Note: the PDK is modified. The flow below ran on IHP SG13G2 with a modified .lib file, in which the cells' delays, pin capacitances and power were randomly rescaled. The results are therefore not those of the original IHP SG13G2. The other PDK files (.lef, .gds, wire RC) are unchanged.

--- config.mk ---
export PLATFORM = ihp-sg13g2
export DESIGN_NAME = radar_rx_cmd_scheduler
export DESIGN_NICKNAME = d
export VERILOG_FILES = /design/src/rtl/radar_rx_cmd_scheduler.sv
export SDC_FILE = /design/constraint.sdc
export NUM_CORES = 1
export LEC_CHECK = 0
export ABC_AREA = 1
export BUFFER_PORTS_ARGS = -buffer_cell sg13g2_buf_2
export CAP_MARGIN = 15
export CELL_PAD_IN_SITES_DETAIL_PLACEMENT = 1
export CELL_PAD_IN_SITES_GLOBAL_PLACEMENT = 2
export CORE_MARGIN = 25
export CORE_UTILIZATION = 33
export DETAILED_ROUTE_END_ITERATION = 10
export LIB_FILES = /design/modified/sg13g2_stdcell_typ_1p20V_25C.lib
export PLACE_DENSITY = 0.82
export SLEW_MARGIN = 20
export SYNTH_ARGS = -nofsm -noshare
export SYNTH_HDL_FRONTEND = slang
export SYNTH_SLANG_ARGS = --single-unit
--- constraint.sdc ---
create_clock -name clk -period 2.2 [get_ports clk]
set_input_delay 0.11 -clock clk [delete_from_list [all_inputs] [get_ports clk]]
set_output_delay 0.11 -clock clk [all_outputs]
set_load 0.1 [all_outputs]
--- src/rtl/radar_rx_cmd_scheduler.sv ---
// radar_rx_cmd_scheduler
// Turns a single AWG trigger into a burst of rx-controller commands: one
// command per pulse, spaced by the pulse repetition interval. A settings-bus
// abort write cuts the burst short with a single stop command.
// Optional feature macro: RADAR_RX_SCHED_TIMED_EN. When it is defined,
// commands are timed (time_o = vita_time + lead + k*pri) and late commands set
// late_err. When it is undefined, commands are send-immediate, time_o is 0 and
// late_err stays 0.
module radar_rx_cmd_scheduler #(
    parameter logic [7:0] SR_SCHED_NUM_PULSES = 8'd8,
    parameter logic [7:0] SR_SCHED_PRI        = 8'd9,
    parameter logic [7:0] SR_SCHED_LEAD       = 8'd10,
    parameter logic [7:0] SR_SCHED_CTRL       = 8'd11
) (
    input  logic        clk,
    input  logic        reset,
    input  logic        clear,
    input  logic        set_stb,
    input  logic [7:0]  set_addr,
    input  logic [31:0] set_data,
    input  logic [63:0] vita_time,
    input  logic        awg_init,
    input  logic [31:0] awg_data_len,
    input  logic [31:0] adc_sample_count,
    input  logic        cmd_ready,
    output logic [31:0] command_o,
    output logic [63:0] time_o,
    output logic        store_command,
    output logic        busy,
    output logic        late_err,
    output logic [15:0] pulses_issued
);

    localparam logic [1:0] IDLE     = 2'd0;
    localparam logic [1:0] ISSUE    = 2'd1;
    localparam logic [1:0] WAIT_PRI = 2'd2;
    localparam logic [1:0] ABORT    = 2'd3;

    // {send_imm=1, chain=0, reload=0, stop=1, numlines=0}
    localparam logic [31:0] STOP_CMD = 32'h9000_0000;

    logic [1:0]  state;
    logic [15:0] num_pulses;
    logic [31:0] pri;
    logic [31:0] lead;
    logic [31:0] pri_cnt;
    logic [27:0] len;
    logic [63:0] next_time;

    logic        abort_req;
    logic [32:0] len_sum;
    logic [27:0] len_sat;
    logic [31:0] pri_reload;
    logic [15:0] pulses_inc;
    logic        send_imm;
    logic [63:0] start_time;
    logic [63:0] pulse_time;
    logic        late_now;

`ifdef RADAR_RX_SCHED_TIMED_EN
    assign send_imm   = 1'b0;
    assign start_time = vita_time + {32'd0, lead};
    assign pulse_time = next_time;
    assign late_now   = (vita_time >= next_time);
`else
    logic [31:0] unused_lead;
    assign unused_lead = lead;
    assign send_imm    = 1'b1;
    assign start_time  = vita_time;
    assign pulse_time  = 64'd0;
    assign late_now    = 1'b0;
`endif

    // Command length: waveform + extra ADC samples + 1, clamped to the 28-bit numlines field.
    assign len_sum    = {1'b0, awg_data_len} + {1'b0, adc_sample_count} + 33'd1;
    assign len_sat    = (len_sum > 33'h0FFF_FFFF) ? 28'hFFF_FFFF : len_sum[27:0];
    // A PRI of 0 behaves as 1 so the strobe spacing never drops below two cycles.
    assign pri_reload = (pri == 32'd0) ? 32'd0 : pri - 32'd1;
    assign pulses_inc = pulses_issued + 16'd1;
    assign abort_req  = set_stb && (set_addr == SR_SCHED_CTRL) && set_data[0];
    assign busy       = (state != IDLE);

    // Settings registers: written from the settings bus, read live by the scheduler.
    // NOTE: clear deliberately leaves these alone so software need not reprogram after a soft clear.
    always_ff @(posedge clk) begin
        if (reset) begin
            num_pulses <= 16'd0;
            pri        <= 32'd0;
            lead       <= 32'd0;
        end else if (set_stb) begin
            if (set_addr == SR_SCHED_NUM_PULSES) num_pulses <= set_data[15:0];
            if (set_addr == SR_SCHED_PRI)        pri        <= set_data;
            if (set_addr == SR_SCHED_LEAD)       lead       <= set_data;
        end
    end

    // Burst scheduler: trigger, issue pulses with PRI spacing, abort with a stop command.
    // NOTE: non-blocking assignments throughout so every register sees pre-edge values.
    always_ff @(posedge clk) begin
        if (reset || clear) begin
            state         <= IDLE;
            command_o     <= 32'd0;
            time_o        <= 64'd0;
            store_command <= 1'b0;
            late_err      <= 1'b0;
            pulses_issued <= 16'd0;
            pri_cnt       <= 32'd0;
            len           <= 28'd0;
            next_time     <= 64'd0;
        end else begin
            // NOTE: default-low here makes the write strobe exactly one cycle wide.
            store_command <= 1'b0;
            case (state)
                IDLE: begin
                    if (awg_init && (num_pulses != 16'd0)) begin
                        len           <= len_sat;
                        next_time     <= start_time;
                        pulses_issued <= 16'd0;
                        state         <= ISSUE;
                    end
                end
                ISSUE: begin
                    if (abort_req) begin
                        state <= ABORT;
                    end else if (cmd_ready) begin
                        store_command <= 1'b1;
                        command_o     <= {send_imm, 3'b000, len};
                        time_o        <= pulse_time;
                        late_err      <= late_err | late_now;
                        pulses_issued <= pulses_inc;
                        next_time     <= next_time + {32'd0, pri};
                        pri_cnt       <= pri_reload;
                        state         <= (pulses_inc == num_pulses) ? IDLE : WAIT_PRI;
                    end
                end
                WAIT_PRI: begin
                    if (abort_req) begin
                        state <= ABORT;
                    end else if (pri_cnt == 32'd0) begin
                        state <= ISSUE;
                    end else begin
                        pri_cnt <= pri_cnt - 32'd1;
                    end
                end
                ABORT: begin
                    if (cmd_ready) begin
                        store_command <= 1'b1;
                        command_o     <= STOP_CMD;
                        time_o        <= 64'd0;
                        state         <= IDLE;
                    end
                end
                default: state <= IDLE;
            endcase
        end
    end

endmodule

--- ihp-sg13g2_excerpts/config.mk ---
# Excerpt of ihp-sg13g2/config.mk
# The design's config.mk overrides what is set with ?=.
export DONT_USE_CELLS += \
sg13g2_lgcp_1 \
sg13g2_sighold \
sg13g2_slgcp_1 \
sg13g2_dfrbp_2
export IO_PLACER_V ?= Metal2
export IO_PLACER_H ?= Metal3
export MIN_ROUTING_LAYER    ?= Metal2
export MAX_ROUTING_LAYER    ?= Metal5
--- ihp-sg13g2_excerpts/tech.lef ---
# Excerpt of ihp-sg13g2/lef/sg13g2_tech.lef
LAYER Metal2
  TYPE ROUTING ;
  DIRECTION VERTICAL ;
  PITCH 0.48 ;
  WIDTH 0.20 ;
END Metal2
LAYER Metal3
  TYPE ROUTING ;
  DIRECTION HORIZONTAL ;
  PITCH 0.42 ;
  WIDTH 0.20 ;
END Metal3
LAYER Metal4
  TYPE ROUTING ;
  DIRECTION VERTICAL ;
  PITCH 0.48 ;
  WIDTH 0.20 ;
END Metal4
LAYER Metal5
  TYPE ROUTING ;
  DIRECTION HORIZONTAL ;
  PITCH 0.42 ;
  WIDTH 0.20 ;
END Metal5
# Excerpt of ihp-sg13g2/lef/sg13g2_stdcell.lef
SITE CoreSite
  CLASS CORE ;
  SIZE 0.48 BY 3.78 ;
END CoreSite
--- ihp-sg13g2_excerpts/setRC.tcl ---
# Excerpt of ihp-sg13g2/setRC.tcl
# Resistance in kohm and capacitance in pF, per um of wire. Final timing uses extracted values instead.
set_layer_rc -layer Metal2 -resistance 2.53519E-03 -capacitance 1.69121E-04
set_layer_rc -layer Metal3 -resistance 1.54329E-03 -capacitance 1.82832E-04
set_layer_rc -layer Metal4 -resistance 6.31424E-04 -capacitance 1.66454E-04
set_layer_rc -layer Metal5 -resistance 6.84051E-04 -capacitance 8.57431E-05
set_wire_rc -signal -resistance 2.07259E-03 -capacitance 1.73072E-04
set_wire_rc -clock -resistance 2.48603E-03 -capacitance 1.44812E-04
--- ihp-sg13g2_excerpts/modified/cells.lib ---
/* modified .lib: these are not the original PDK's values */
/* Excerpt of the modified library that the flow read. It holds, for a selection of cell families,
   the type with the most total area after synthesis (run 1). It also covers part of the worst setup
   path after synthesis (run 1). Some of that path's arcs have their delay table, with only the
   index points near the path's slews and loads. Of an arc's conditions, only those that set its
   delay on the path are kept. The other tables are samples, cut to their first index points. Other
   cells, attributes and tables are omitted. */
/* /design/modified/sg13g2_stdcell_typ_1p20V_25C.lib (modified) */
library (sg13g2_stdcell_typ_1p20V_25C) {
  delay_model : table_lookup;
  capacitive_load_unit (1,pf);
  leakage_power_unit : "1pW";
  time_unit : "1ns";
  voltage_unit : "1V";
  nom_voltage : 1.2;
  power_lut_template (POWER_7x7ds1) {
    variable_1 : input_transition_time;
    variable_2 : total_output_net_capacitance;
  }
  lu_table_template (TIMING_DELAY_7x7ds1) {
    variable_1 : input_net_transition;
    variable_2 : total_output_net_capacitance;
  }
  power_lut_template (passive_POWER_7x1ds1) {
    variable_1 : input_transition_time;
  }
  cell (sg13g2_a21oi_1) {
    area : 9.072;
    cell_leakage_power : 124.78;
    pin (Y) {
      direction : "output";
      function : "!((A1*A2)+B1)";
      max_capacitance : 0.3;
      internal_power () {
        related_pin : "B1";
        rise_power (POWER_7x7ds1) {
          index_1 ("0.0186, 0.0966");
          index_2 ("0.001, 0.0234, 0.039");
          values ( \
            "0.00194021, 0.00232732, 0.00229161", \
            "0.00188878, 0.00211201, 0.00215356" \
          );
        }
      }
    }
    pin (A1) {
      direction : "input";
      capacitance : 0.00295364;
    }
    pin (A2) {
      direction : "input";
      capacitance : 0.0029885;
    }
    pin (B1) {
      direction : "input";
      capacitance : 0.00282072;
    }
  }
  cell (sg13g2_a22oi_1) {
    area : 10.8486;
    pin (Y) {
      direction : "output";
      function : "!((A1*A2)+(B1*B2))";
      max_capacitance : 0.3;
      timing () {
        related_pin : "B2";
        timing_sense : negative_unate;
        timing_type : combinational;
        when : "(A1 * !A2)";
        cell_rise (TIMING_DELAY_7x7ds1) {
          index_1 ("0.0186, 0.0966");
          index_2 ("0.001, 0.0234, 0.039");
          values ( \
            "0.040079, 0.148659, 0.222497", \
            "0.062909, 0.177655, 0.251779" \
          );
        }
      }
    }
    pin (A1) {
      direction : "input";
      capacitance : 0.00304154;
    }
    pin (A2) {
      direction : "input";
      capacitance : 0.00303378;
    }
    pin (B1) {
      direction : "input";
      capacitance : 0.00297711;
    }
    pin (B2) {
      direction : "input";
      capacitance : 0.00295508;
    }
  }
  cell (sg13g2_and2_1) {
    area : 9.072;
    pin (X) {
      direction : "output";
      function : "(A*B)";
      max_capacitance : 0.3;
      timing () {
        related_pin : "A";
        timing_sense : positive_unate;
        timing_type : combinational;
        cell_rise (TIMING_DELAY_7x7ds1) {
          index_1 ("0.0186, 0.0966");
          index_2 ("0.001, 0.0234");
          values ( \
            "0.0808829, 0.1648", \
            "0.120154, 0.205259" \
          );
        }
      }
    }
    pin (A) {
      direction : "input";
      capacitance : 0.0020849;
    }
    pin (B) {
      direction : "input";
      capacitance : 0.00207962;
    }
  }
  cell (sg13g2_and3_1) {
    area : 12.7008;
    cell_leakage_power : 96.7969;
    pin (X) {
      direction : "output";
      function : "(A*B*C)";
      max_capacitance : 0.3;
    }
    pin (A) {
      direction : "input";
      capacitance : 0.00207929;
    }
    pin (B) {
      direction : "input";
      capacitance : 0.00206182;
    }
    pin (C) {
      direction : "input";
      capacitance : 0.00206843;
    }
  }
  cell (sg13g2_buf_1) {
    area : 7.2576;
    cell_leakage_power : 63.9839;
    pin (X) {
      direction : "output";
      function : "A";
      max_capacitance : 0.3;
    }
    pin (A) {
      direction : "input";
      capacitance : 0.00178808;
    }
  }
  cell (sg13g2_buf_2) {
    area : 9.072;
    pin (X) {
      direction : "output";
      function : "A";
      max_capacitance : 0.6;
      timing () {
        related_pin : "A";
        timing_sense : positive_unate;
        timing_type : combinational;
        cell_rise (TIMING_DELAY_7x7ds1) {
          index_1 ("0.174, 0.3294, 0.6408");
          index_2 ("0.001, 0.0468");
          values ( \
            "0.0930091, 0.150439", \
            "0.120706, 0.181476", \
            "0.15874, 0.227322" \
          );
        }
      }
    }
    pin (A) {
      direction : "input";
      capacitance : 0.00206922;
    }
  }
  cell (sg13g2_dfrbpq_1) {
    area : 48.9888;
    cell_leakage_power : 367.572;
    pin (Q) {
      direction : "output";
      function : "IQ";
      max_capacitance : 0.3;
      timing () {
        related_pin : "CLK";
        timing_sense : non_unate;
        timing_type : rising_edge;
        cell_rise (TIMING_DELAY_7x7ds1) {
          index_1 ("0.0186, 0.0966");
          index_2 ("0.0648, 0.108");
          values ( \
            "0.427662, 0.579481", \
            "0.4758, 0.627719" \
          );
        }
      }
    }
    pin (CLK) {
      direction : "input";
      capacitance : 0.00227114;
      internal_power () {
        rise_power (passive_POWER_7x1ds1) {
          index_1 ("0.0186, 0.0966, 0.174");
          values ( \
            "0.00695948, 0.00671611, 0.00673275" \
          );
        }
      }
    }
    pin (D) {
      direction : "input";
      capacitance : 0.00116409;
    }
    pin (RESET_B) {
      direction : "input";
      capacitance : 0.00417106;
    }
    ff (IQ,IQN) {
      clear : "RESET_B'";
      clocked_on : "CLK";
      next_state : "D";
    }
  }
  cell (sg13g2_inv_1) {
    area : 5.4432;
    cell_leakage_power : 60.4831;
    pin (Y) {
      direction : "output";
      function : "!(A)";
      max_capacitance : 0.3;
      timing () {
        related_pin : "A";
        timing_sense : negative_unate;
        timing_type : combinational;
        cell_fall (TIMING_DELAY_7x7ds1) {
          index_1 ("0.0186, 0.0966, 0.174, 0.3294");
          index_2 ("0.001, 0.0234");
          values ( \
            "0.0214745, 0.0779201", \
            "0.0428589, 0.127278", \
            "0.0544393, 0.164047", \
            "0.0690855, 0.219067" \
          );
        }
      }
    }
    pin (A) {
      direction : "input";
      capacitance : 0.00272408;
    }
  }
  cell (sg13g2_nand2_1) {
    area : 7.2576;
    cell_leakage_power : 101.557;
    pin (Y) {
      direction : "output";
      function : "!(A*B)";
      max_capacitance : 0.3;
      internal_power () {
        related_pin : "B";
        rise_power (POWER_7x7ds1) {
          index_1 ("0.0186, 0.0966");
          index_2 ("0.001, 0.0234");
          values ( \
            "0.00168797, 0.00181564", \
            "0.00155596, 0.00169785" \
          );
        }
      }
    }
    pin (A) {
      direction : "input";
      capacitance : 0.00222217;
    }
    pin (B) {
      direction : "input";
      capacitance : 0.00229315;
    }
  }
  cell (sg13g2_nand3_1) {
    area : 9.072;
    pin (Y) {
      direction : "output";
      function : "!(A*B*C)";
      max_capacitance : 0.3;
      timing () {
        related_pin : "A";
        timing_sense : negative_unate;
        timing_type : combinational;
        cell_fall (TIMING_DELAY_7x7ds1) {
          index_1 ("0.0186, 0.0966, 0.174");
          index_2 ("0.001, 0.0234, 0.039");
          values ( \
            "0.03119, 0.127973, 0.194047", \
            "0.0492886, 0.154128, 0.220579", \
            "0.0607996, 0.179154, 0.24692" \
          );
        }
      }
    }
    pin (A) {
      direction : "input";
      capacitance : 0.00221742;
    }
    pin (B) {
      direction : "input";
      capacitance : 0.00231731;
    }
    pin (C) {
      direction : "input";
      capacitance : 0.00229396;
    }
  }
  cell (sg13g2_nor2_1) {
    area : 7.2576;
    cell_leakage_power : 99.5082;
    pin (Y) {
      direction : "output";
      function : "!(A+B)";
      max_capacitance : 0.3;
      timing () {
        related_pin : "B";
        timing_sense : negative_unate;
        timing_type : combinational;
        cell_rise (TIMING_DELAY_7x7ds1) {
          index_1 ("0.0186, 0.0966");
          index_2 ("0.001, 0.0234");
          values ( \
            "0.028355, 0.134307", \
            "0.0466546, 0.16255" \
          );
        }
      }
    }
    pin (A) {
      direction : "input";
      capacitance : 0.00301027;
    }
    pin (B) {
      direction : "input";
      capacitance : 0.00288987;
    }
  }
  cell (sg13g2_o21ai_1) {
    area : 9.072;
    cell_leakage_power : 84.8488;
    pin (Y) {
      direction : "output";
      function : "!((A1+A2)*B1)";
      max_capacitance : 0.3;
      timing () {
        related_pin : "A1";
        timing_sense : negative_unate;
        timing_type : combinational;
        cell_rise (TIMING_DELAY_7x7ds1) {
          index_1 ("0.0186, 0.0966, 0.174");
          index_2 ("0.001, 0.0234, 0.039");
          values ( \
            "0.0741941, 0.248226, 0.367392", \
            "0.105837, 0.284196, 0.403676", \
            "0.126411, 0.314979, 0.434897" \
          );
        }
      }
    }
    pin (A1) {
      direction : "input";
      capacitance : 0.0032704;
    }
    pin (A2) {
      direction : "input";
      capacitance : 0.00324038;
    }
    pin (B1) {
      direction : "input";
      capacitance : 0.00311334;
    }
  }
  cell (sg13g2_or2_1) {
    area : 9.072;
    cell_leakage_power : 71.2349;
    pin (X) {
      direction : "output";
      function : "(A+B)";
      max_capacitance : 0.3;
      timing () {
        related_pin : "A";
        timing_sense : positive_unate;
        timing_type : combinational;
        cell_rise (TIMING_DELAY_7x7ds1) {
          index_1 ("0.0186, 0.0966, 0.174");
          index_2 ("0.001, 0.0234");
          values ( \
            "0.045657, 0.0990962", \
            "0.0757596, 0.129623", \
            "0.0951726, 0.14974" \
          );
        }
      }
    }
    pin (A) {
      direction : "input";
      capacitance : 0.00199969;
    }
    pin (B) {
      direction : "input";
      capacitance : 0.00186067;
    }
  }
  cell (sg13g2_tiehi) {
    area : 7.2576;
    cell_leakage_power : 71.4213;
    pin (L_HI) {
      direction : "output";
      function : "1";
    }
  }
  cell (sg13g2_xnor2_1) {
    area : 14.5152;
    cell_leakage_power : 218.139;
    pin (Y) {
      direction : "output";
      function : "!(A^B)";
      max_capacitance : 0.3;
    }
    pin (A) {
      direction : "input";
      capacitance : 0.00399147;
    }
    pin (B) {
      direction : "input";
      capacitance : 0.0036127;
    }
  }
  cell (sg13g2_xor2_1) {
    area : 14.5152;
    pin (X) {
      direction : "output";
      function : "(A^B)";
      max_capacitance : 0.3;
      timing () {
        related_pin : "B";
        timing_sense : positive_unate;
        timing_type : combinational;
        when : "!A";
        cell_rise (TIMING_DELAY_7x7ds1) {
          index_1 ("0.0186, 0.0966");
          index_2 ("0.001, 0.0234, 0.039");
          values ( \
            "0.0800989, 0.217581, 0.312672", \
            "0.113608, 0.253415, 0.349311" \
          );
        }
      }
    }
    pin (A) {
      direction : "input";
      capacitance : 0.00407914;
    }
    pin (B) {
      direction : "input";
      capacitance : 0.00364628;
    }
  }
}
Results with the modified .lib:
### After elaboration in Yosys (flattened, before gate mapping)

Cells that the tools add are included.

| cells by class | value |
|---|---|
| add/sub/neg operators | 5 |
| magnitude comparators | 1 |
| equal/unequal tests | 15 |
| multiplexer cells | 29 |
| reduce and logical (&&, ||, !) cells | 20 |

Operator list:

| kind | count |
|---|---|
| 32-bit two-way mux | 8 |
| 64-bit two-way mux | 2 |
| 32-bit one-hot mux with 2 select lines | 2 |
| 64-bit one-hot mux with 2 select lines | 1 |
| 32-bit zero test | 2 |
| 32-bit by 1-bit subtractor with 32-bit output (second input constant) | 2 |
| 16-bit two-way mux | 3 |
| 32-bit by 32-bit adder with 33-bit output | 1 |
| 33-bit by 1-bit adder with 33-bit output (second input constant) | 1 |
| 33-bit by 28-bit > comparator with 1-bit output (second input constant) | 1 |
| 16-bit one-hot mux with 2 select lines | 1 |
| 28-bit two-way mux | 1 |
| 8-bit by 4-bit equality test with 1-bit output (second input constant) | 3 |
| 16-bit by 1-bit adder with 16-bit output (second input constant) | 1 |
| 16-bit equality test | 1 |
| 16-bit nonzero test | 1 |
| 2-bit two-way mux | 7 |
| 2-bit inequality test (second input constant) | 6 |
| 4-bit AND reduction | 3 |
| 2-bit one-hot mux with 4 select lines | 1 |
| 2-bit AND reduction | 4 |
| 2-bit nonzero test | 4 |
| 3-bit inequality test (second input constant) | 2 |
| 5-bit AND reduction | 1 |
| 7 further kinds | 11 |

| storage, ports and cells | value |
|---|---|
| flip-flop bits (word level) | 223 |
| bits of input ports | 174 |
| output and inout port bits | 115 |

### Depth between registers and ports, before layout

Gate-level depths: netlist (run 1).

| logic depth | value |
|---|---|
| depth in word-level cells | 6 |
| gate-level depth with buffers | 37 |
| mapped depth without buffers | 36 |

### Least setup slack after synthesis (run 1)

OpenSTA, ideal clock, no wires.

| path | value |
|---|---|
| path kind | register to register |
| from | reg pulses_issued[0] |
| to | reg state[1] |
| setup time | 153 ps |
| data arrival time | 2176 ps |
| required time | 2047 ps |
| setup slack | -129 ps |
| stages on the path, launching flop included | 24 |
| buffers on the path | 1 |
| path through | dfrbpq_1 > buf_2 > inv_1 > nor3_1 > inv_1 > nor2_1 > inv_1 > nor2_1 > and2_1 > nand2_1 > nor2_1 > nand2_2 > nor2_1 > nand2_1 > nor2_1 > nand2_2 > nor2_1 > inv_1 > nand2_1 > xor2_1 > and4_1 > nand3_1 > a22oi_1 > a21oi_1 |

| between the ends | value |
|---|---|
| word-level cells in the longest chain between the ends | 6 |

Ends and longest elaborated chain:

| what | RTL line | source |
|---|---|---|
| start: declaration | 31 | `output logic [15:0] pulses_issued` |
| start signal: assignment | 130 | `pulses_issued <= pulses_inc;` |
| 16-bit by 1-bit adder with 16-bit output | 79 | `assign pulses_inc = pulses_issued + 16'd1;` |
| 16-bit equality test | 133 | `state <= (pulses_inc == num_pulses) ? IDLE : WAIT_PRI;` |
| 2-bit two-way mux | 133 |  |
| 2-bit two-way mux | 125 | `end else if (cmd_ready) begin` |
| 2-bit two-way mux | 123 | `if (abort_req) begin` |
| 2-bit one-hot mux with 4 select lines | 113 | `case (state)` |
| end signal: assignment | 133 |  |
| end: declaration | 42 | `logic [1:0] state;` |

Every way passes these cells. The select of a mux whose other input is x is not followed.
A chain may end at the register's enable or synchronous reset.

### Worst setup path in the final report (run 1)

| path | value |
|---|---|
| from | reg pri[1] |
| to | reg pri_cnt[29] |

| between the ends | value |
|---|---|
| word-level cells in the longest chain between the ends | 5 |
| elaborated cells on any way between the ends | 6 |
| classes of those cells | 1 x add/sub; 4 x mux; 1 x reduce/logical |

Ends and longest elaborated chain:

| what | RTL line | source |
|---|---|---|
| start: declaration | 44 | `logic [31:0] pri;` |
| start signal: assignment | 92 | `if (set_addr == SR_SCHED_PRI) pri <= set_data;` |
| 32-bit by 1-bit subtractor with 32-bit output / 32-bit zero test (equally long branches) | 78 | `assign pri_reload = (pri == 32'd0) ? 32'd0 : pri - 32'd1;` |
| 32-bit two-way mux (*) | 78 |  |
| 32-bit two-way mux (*) | 125 |  |
| 32-bit two-way mux (*) | 123 |  |
| 32-bit one-hot mux with 2 select lines (*) | 113 |  |
| end signal: assignment | 132 | `pri_cnt <= pri_reload;` |
| end signal: assignment | 142 | `pri_cnt <= pri_cnt - 32'd1;` |
| end: declaration | 46 | `logic [31:0] pri_cnt;` |

Every way passes the cells marked *; elsewhere a longest branch is shown, timed or not. The select of a mux whose other input is x is not followed.

### Use of the excerpt's cells after synthesis (run 1)

Cells by type:

| cell | count | area (µm²) |
|---|---|---|
| dfrbpq_1 | 157 | 7691.2 |
| nand2_1 | 218 | 1582.2 |
| a21oi_1 | 145 | 1315.4 |
| inv_1 | 205 | 1115.9 |
| o21ai_1 | 115 | 1043.3 |
| nand3_1 | 95 | 861.8 |
| buf_1 | 113 | 820.1 |
| nor2_1 | 112 | 812.9 |
| xnor2_1 | 52 | 754.8 |
| xor2_1 | 13 | 188.7 |
| a22oi_1 | 8 | 86.8 |
| or2_1 | 8 | 72.6 |
| buf_2 | 4 | 36.3 |
| and3_1 | 2 | 25.4 |
| and2_1 | 2 | 18.1 |
| tiehi | 1 | 7.3 |
| other types (21) | 259 | 2937.5 |
| all cells | 1509 | 19370.2 |

### Slew, load and delay along the worst setup path after synthesis (run 1)

OpenSTA, ideal clock, no wires.

| launch | value |
|---|---|
| path kind | register to register |
| launch clock arrival | 0.0000 ns |

Arcs:

| cell | pins | transitions | input transition (ns) | fanout | load (pF) | cell delay (ns) |
|---|---|---|---|---|---|---|
| dfrbpq_1 | CLK to Q | rise to rise | 0.0000 | 2 | 0.1021 | 0.5473 |
| buf_2 | A to X | rise to rise | 0.5316 | 5 | 0.0170 | 0.1684 |
| inv_1 | A to Y | rise to fall | 0.0502 | 2 | 0.0062 | 0.0459 |
| nor3_1 | A to Y | fall to rise | 0.0338 | 2 | 0.0064 | 0.1038 |
| inv_1 | A to Y | rise to fall | 0.1036 | 2 | 0.0050 | 0.0595 |
| nor2_1 | B to Y | fall to rise | 0.0407 | 2 | 0.0057 | 0.0565 |
| inv_1 | A to Y | rise to fall | 0.0579 | 1 | 0.0028 | 0.0380 |
| nor2_1 | B to Y | fall to rise | 0.0248 | 3 | 0.0087 | 0.0664 |
| and2_1 | A to X | rise to rise | 0.0760 | 2 | 0.0042 | 0.1217 |
| nand2_1 | A to Y | rise to fall | 0.0552 | 4 | 0.0094 | 0.0564 |
| nor2_1 | B to Y | fall to rise | 0.0932 | 2 | 0.0072 | 0.0776 |
| nand2_2 | A to Y | rise to fall | 0.0711 | 4 | 0.0094 | 0.0446 |
| nor2_1 | B to Y | fall to rise | 0.0729 | 2 | 0.0050 | 0.0614 |
| nand2_1 | A to Y | rise to fall | 0.0556 | 4 | 0.0094 | 0.0565 |
| nor2_1 | B to Y | fall to rise | 0.0931 | 2 | 0.0072 | 0.0775 |
| nand2_2 | A to Y | rise to fall | 0.0711 | 4 | 0.0094 | 0.0446 |
| nor2_1 | B to Y | fall to rise | 0.0729 | 2 | 0.0050 | 0.0614 |
| inv_1 | A to Y | rise to fall | 0.0556 | 3 | 0.0066 | 0.0491 |
| nand2_1 | A to Y | fall to rise | 0.0362 | 1 | 0.0037 | 0.0254 |
| xor2_1 | B to X | rise to rise | 0.0222 | 1 | 0.0021 | 0.0882 |
| and4_1 | B to X | rise to rise | 0.0524 | 1 | 0.0022 | 0.1769 |
| nand3_1 | A to Y | rise to fall | 0.0441 | 1 | 0.0029 | 0.0455 |
| a22oi_1 | B2 to Y | fall to rise | 0.0393 | 1 | 0.0030 | 0.0561 |
| a21oi_1 | A2 to Y | rise to fall | 0.0558 | 1 | 0.0012 | 0.0477 |

| at the end point | value |
|---|---|
| data arrival time | 2.1765 ns |
| required time | 2.0475 ns |
| setup slack | -0.1290 ns |

Results with the modified .lib:
==> results of run 1 <==
worst register-to-register path, delay by kind of cell, from the launching register on:
family | cells | stage delay (ps)
buffers and inverters | 3 | 130
AND/OR/NAND/NOR | 34 | 1560
flip-flops | 1 | 230
what timing repair did:
item                                   CTS  global route
pin swaps                                0             6
hold buffers                            14             0
setup endpoints to repair               17            33
setup buffers                            0            14
gates resized for setup                  1            22
endpoints found under the hold margin   14             0
Yosys cell counts (all sizes together), types with 5 or more instances:
| cell | instances |
|---|---|
| nor3 | 13 |
| nand4 | 5 |
| a21o | 16 |
| nor4 | 10 |
| dfrbpq | 157 |
| or2 | 8 |
| nor2 | 127 |
| a21oi | 150 |
| nand3 | 95 |
| o21ai | 115 |
| inv | 239 |
| a22oi | 8 |
| nand2 | 271 |
| buf | 131 |
| nor2b | 64 |
| xnor2 | 52 |
| xor2 | 13 |
| nand2b | 27 |
power groups by stage:
stage | sequential (µW) | clock, µW | combinational, µW
after global routing | 2460 | 2630 | 857
after floorplan | 2470 | 0 | 585
final | 2460 | 2450 | 767
after global placement | 2470 | 0 | 724
after CTS | 2460 | 2500 | 750
after detailed placement | 2470 | 0 | 736
per-stage QoR:
stage | hold WS, ps | TNS (ps) | utilization [%] | total power [µW] | setup WS (ps)
2_1_floorplan | 211.7 | 0 | - | 3059 | 68.60
3_3_place_gp | 265.9 | 0 | 38.39 | 3198 | 42.01
3_5_place_dp | 268.7 | -1.656 | 38.39 | 3211 | -1.041
4_1_cts | 2.594 | 0 | 41.47 | 5710 | 21.37
5_1_grt | 0.8560 | -1618 | 41.88 | 5950 | -67.48
6_report | 17.69 | 0 | 41.88 | 5676 | 138.4
flip-flops by register name, indices dropped and copies added (netlist names):
signal         flops
pulses_issued     16
command_o         30
pri_cnt           32
len               28
state              2
pri               32
store_command      1
num_pulses        16
metal layers:
metal	vias to the layer above	share of wire (%)
Metal5	-	0.047
Metal4	4	1.2
Metal3	58	42
Metal2	4215	57
Metal1	5493	-
cells by family after synthesis:
logic type / synth area share (%)
xor gates and xnor gates: 4.871
DFF: 39.71
and+or+nand+nor: 27.45
buffers and inverters: 13.85
other: 0.07494
AOI/OAI and AO/OA: 14.05
worst max path at each step:
stage	from	to	slack (ps)
3_5_place_dp	pri[0]	pri_cnt[21]	-1
6_report	pri[1]	pri_cnt[29]	140
2_1_floorplan	pulses_issued[0]	state[1]	70
3_3_place_gp	pri[0]	pri_cnt[15]	40
5_1_grt	pri[1]	pri_cnt[27]	-70
4_1_cts	pri[1]	pri_cnt[7]	20
area by class of cell:
cell class / count / area [µm²]
clock buffers: 53 / 1539
fillers: 4377 / 33420
inverters: 239 / 1404
multi-input cells: 980 / 9037
flip-flops and latches: 157 / 7699
tie cells: 224 / 1626
repair buffers: 312 / 2772
==> impl_results.md, run 1 <==
* DP Wirelength at 36.91 mm
* Static leakage at 2.335 µW
* Syn avg cell area at 12.84 µm²
* Syn Std Cell Area at 19370 µm²
* Total number of vias at 9770
* Post-synth top area cell: dfrbpq_1
* Switch share at 25.56%
* Peak VDD IR at 0.003839 V
* Clk pwr share at 43.2%
* Leading cell types in the layout, fill and taps excluded: 211 x nand2_1, 205 x inv_1, 170 x buf_2
* Hold Path Sink: pri[27]
* Most common cell after layout, fill and taps aside: nand2_1
* Inst Count DP at 1884
* Final Cell Area at 24080 µm²
* Num CTS Buffers at 49
* Share of cells above drive strength 1 at 18.12%
* Max incr delay on CP at 230 ps
* Tcrit/Tclk final at 93.71%
* GRT overflow at 0
* H-Tree Depth at 5
* Slew Limit Headroom at 84.51%
* Placeable Area at 57500 µm²
* CTS clk-pin slew, worst paths at 20 ps
* Wire length of the first global-routing pass at 69.19 mm
* # setup viols final at 0
* CP arrival at 2180 ps
* Worst slew pin tran at 388.4 ps
* Drt first-iter violations at 397
* Top post-synthesis cells by area: dfrbpq_1 40%, nand2_1 8.2%, a21oi_1 6.8%
* Setup Skew at 5.944 ps
* Hold path startpoint: set_data[27]
* Metal3 wire length at 18.90 mm
* Worst R2R Start: pri[1]
* Finished Layout Cells at 1965
* P_sw at 1451 µW
* Die area at 85420 µm²
* Max-fanout violation count at 1
* Metal4 usage in global routing at 0.1562%
* Number of cells on the worst reg-to-reg path at 37
* Metal2 usage in global routing at 17.18%
* #FFs+latches synth at 157
* Number of I/O pins at 289
* Die X-Extent at 292.3 µm
* Worst-path fanout max at 7
* Vias in the first global route at 10883
* Final GP Congestion at 0.5336
* Unrepaired setup endpoints after global routing: true
* Failing checks: fanout limit
* Crit path capture type: flip-flop
* # Taps at 0
* Worst Path Buf+Inv at 3
* Final nets at 2137
* WL final at 44.81 mm
* Final hold viol count at 0
* Mapped Cells at 1509
* Top delay family on crit path: simple AND/OR/NAND/NOR gates
* Maxcap violations at 0
* Combinational fraction of design power at 13.5%
* Achievable Freq at 485.1 MHz
* Hold WC Path Type: primary input to flip-flop
* Hold Path Depth at 3
* Vias/cell at 4.972
* DRT antenna net count at 0
* Worst Path Required at 2320 ps
* Synth warn at 1
* TritonRoute pass-1 iters at 4
* Seq pwr share at 43.3%
* Longest Clk Path Bufs at 3
* Sequential share of the synthesized area at 39.71%
* Worst skew pair latency at 260 ps
* Synth Flop Type: dfrbpq_1
* Outcome: complete, but fails checks
* Drt drc at 0
* Worst R2R End: pri_cnt[29]
* Share of the synthesized area in the top cell type at 39.71%
* Internal power at 4223 µW
* Power per cell area at 235.7 nW/µm²
* Diode count at 0
* Num Clock Sinks at 157
* Largest net degree at the start of global routing at 17
* CP startpoint kind: flip-flop
* Max-slew violations at 0
* Metal4 routed WL at 517 µm
* Yosys cell types at 37
* Die height at 292.3 µm
* GRT busiest layer: Metal2
* Tmin final at 2062 ps
* Starting Density at 33.69%
* GR Metal3 Demand/Resource at 10.77%
* Slowest CP cell: dfrbpq_2
* Gr usage total at 6.860%
* Post-Place Cell Area at 22070 µm²
* Port Buf Inserts at 157
* Reg2Reg Setup Slack at 140 ps
* Crit. path cell count at 37
* Cell Rows at 63
* Crit path kind: flip-flop to flip-flop
* Routed WL per cell at 22.80 µm
* Wl on Metal2 at 25.37 mm
* Root Buffer: buf_8
* Synth-to-layout area growth at 24.30%
* Initial antenna violation count at 0
* CTS tree: done
Power figures use the tool's default switching activity.
==> run 2: changes to the inputs <==
- CORE_MARGIN: 25 -> 18
Results with the modified .lib:
==> run 2 against run 1 <==
Net effect: the run still ends with fanout limit unresolved; clock-buffer cell count unchanged; critical path type unchanged; register-to-register slack about the same; via count increased by 1.6%; non-clock buffer count increased by 14; largest cell class unchanged; combinational power rose by 3.8%; clock power about the same; worst setup slack worse by 12 ps; routed wire length down 1.9%; core utilization increased by 0.61 points; sequential share of layout area decreased by 0.51 points.
==> impl_results.md, run 2 (synthesis gave the netlist of run 1 again) <==
* Static leakage at 2.327 µW (-0.36%)
* Most common cell on crit path: nand2_2
* Most common cell after layout, fill and taps aside: inv_1
* Worst-path fanout max at 8 (+1)
* Share of cells above drive strength 1 at 19.91% (+1.8 points)
* Vias/cell at 5.016 (+0.88%)
* Cell Rows at 63 (unchanged)
* Diode count at 0 (unchanged)
* Crit path kind: flip-flop to flip-flop
* Top delay family on crit path: simple AND/OR/NAND/NOR gates
* Gr usage total at 7.375% (+0.51 points)
* Port Buf Inserts at 157 (unchanged)
* Placeable Area at 57610 µm² (+0.20%)
* Num Clock Sinks at 157 (unchanged)
* Outcome: complete, but fails checks
* Starting Density at 33.62% (-0.067 points)
* Final nets at 2151 (+0.66%)
* Post-Place Cell Area at 22110 µm² (+0.16%)
* Achievable Freq at 482.3 MHz (-0.57%)
* H-Tree Depth at 5 (unchanged)
* WL final at 43.96 mm (-1.9%)
* Synth-to-layout area growth at 26.36%
* TNS Setup at 0 ps (unchanged)
* DP Wirelength at 35.48 mm (-3.9%)
* Slowest CP cell: dfrbpq_2
* Worst skew pair latency at 260 ps (about the same)
* Final hold viol count at 0 (unchanged)
* Largest net degree at the start of global routing at 17 (unchanged)
* Power per cell area at 232.3 nW/µm² (-1.5%)
* Tcrit/Tclk final at 94.25% (+0.54 points)
* Drt first-iter violations at 330 (-17%)
* Num CTS Buffers at 49 (unchanged)
* DRT antenna net count at 0 (unchanged)
* Leading cell types in the layout, fill and taps excluded: 204 x inv_1, 188 x nand2_1, 167 x buf_2
* Total number of vias at 9926 (+1.6%)
* CTS tree: done
* Unrepaired setup endpoints after global routing: true
* # fillers at 4318 (-1.3%)
* Failing checks: fanout limit
* Final GP Congestion at 0.5498 (+3.0%)
* Maxcap violations at 0 (unchanged)
* Final Cell Area at 24480 µm² (+1.7%)
* TritonRoute pass-1 iters at 5 (+1)
* # Taps at 0 (unchanged)
* Root Buffer: buf_8
* Die area at 77440 µm² (-9.4%)
* Setup Skew at 4.249 ps (-1.695 ps)
* CP startpoint kind: flip-flop
* Largest regs: pri: 32 flops, pri_cnt: 32 flops, command_o: 30 flops
* Routed WL per cell at 22.21 µm (-2.6%)
* Crit path capture type: flip-flop
* Slew Limit Headroom at 86.10% (+1.6 points)
* Pre-CTS WS at -6.416 ps (-5.375 ps)
* Max-slew violations at 0 (unchanged)
* # setup viols final at 0 (unchanged)
* Number of I/O pins at 289 (unchanged)
* CP arrival at 2190 ps (about the same)
* Hold WC Path Type: primary input to flip-flop
* Max incr delay on CP at 240 ps (about the same)
* Longest Clk Path Bufs at 3 (unchanged)
* Max-fanout violation count at 1 (unchanged)
* Tmin final at 2073 ps (+11.85 ps)
* Post-layout util at 42.49% (+0.61 points)
* Worst Path Buf+Inv at 3 (unchanged)
* Die X-Extent at 278.3 µm (-4.8%)
* Peak VDD IR at 0.01277 V (+230%)
* Tot Pwr at 5686 µW (+0.17%)
* Drt drc at 0 (unchanged)
* Worst slew pin tran at 348.4 ps (-39.99 ps)
* Vias in the first global route at 10745 (-1.3%)
* Fin worst setup slack at 126.6 ps (-11.85 ps)
* Worst Path Required at 2320 ps (about the same)
* Die height at 278.3 µm (-4.8%)
* GRT overflow at 0 (unchanged)
* Initial antenna violation count at 0 (unchanged)
* CTS clk-pin slew, worst paths at 20 ps (about the same)
* Wire length of the first global-routing pass at 67.82 mm (-2.0%)
[run 2: changes by cell type in the layout (fill, tap and decap cells not counted), moves of 2 or more]
cell / previous run / this run
buf_16: 17 / 20
buf_8: 35 / 38
nand2_1: 211 / 188
a21oi_1: 144 / 138
buf_1: 128 / 138
nand2_2: 60 / 83
dfrbpq_2: 4 / 6
a21oi_2: 6 / 12
buf_2: 170 / 167
dfrbpq_1: 153 / 151
[run 2: per-layer routing]
layer | track usage, % | wire length [µm] | share of wire [%] | vias up
Metal1 | - | - | - | 5521
Metal4 | 0 | 406 | 0.92 | 0
Metal5 | 0 | 0 | 0 | -
Metal3 | 11.89 | 19030 | 43 | 66
Metal2 | 18.24 | 24520 | 56 | 4339
[run 2: layout make-up]
type	count	area [µm²]	share of cell area [%]
clock buffers	53	1539	6.286
inverters	239	1406	5.745
multi-input cells	980	9164	37.44
flip-flops and latches	157	7702	31.47
tie cells	224	1626	6.642
repair buffers	326	3039	12.42
[run 2: final timing paths]
| check | slack, ps | cells past startpoint | end | from |
|---|---|---|---|---|
| worst max-delay path | 130 | 26 | pri_cnt[19] | pri_cnt[0] |
| worst min-delay path | 20 | 3 | pri[29] | set_data[29] |
| worst max register to register | 130 | 26 | pri_cnt[19] | pri_cnt[0] |
| worst min register to register | 330 | 2 | command_o[6] | command_o[6] |
[run 2: worst min-delay path: stages]
cell	delay, ps
buf_2	40
inv_1	30
a21oi_1	50
[run 2: through the flow]
stage | instances | hold WS (ps)
detailed placement | 1889 | 268.4
floorplan | 1731 | 211.7
CTS | 1956 | 0.8934
global placement | 1889 | 267.7
global route | 1979 | 6.001
finish | 1979 | 20.35
[run 2: repair_timing]
item | 4_1_cts | 5_1_grt
hold endpoints to repair | 14 | 0
gates cloned | 0 | 0
setup endpoints to repair | 17 | 33
hold buffers | 14 | 0
setup buffers | 0 | 23
pin swaps | 0 | 9
resized for setup | 1 | 74
[run 2: report_power, final]
part	switching [µW]	internal [µW]	total, µW
logic	578	218	796
registers	5.92	2450	2460
clock network	861	1570	2430
total	1440	4240	5690
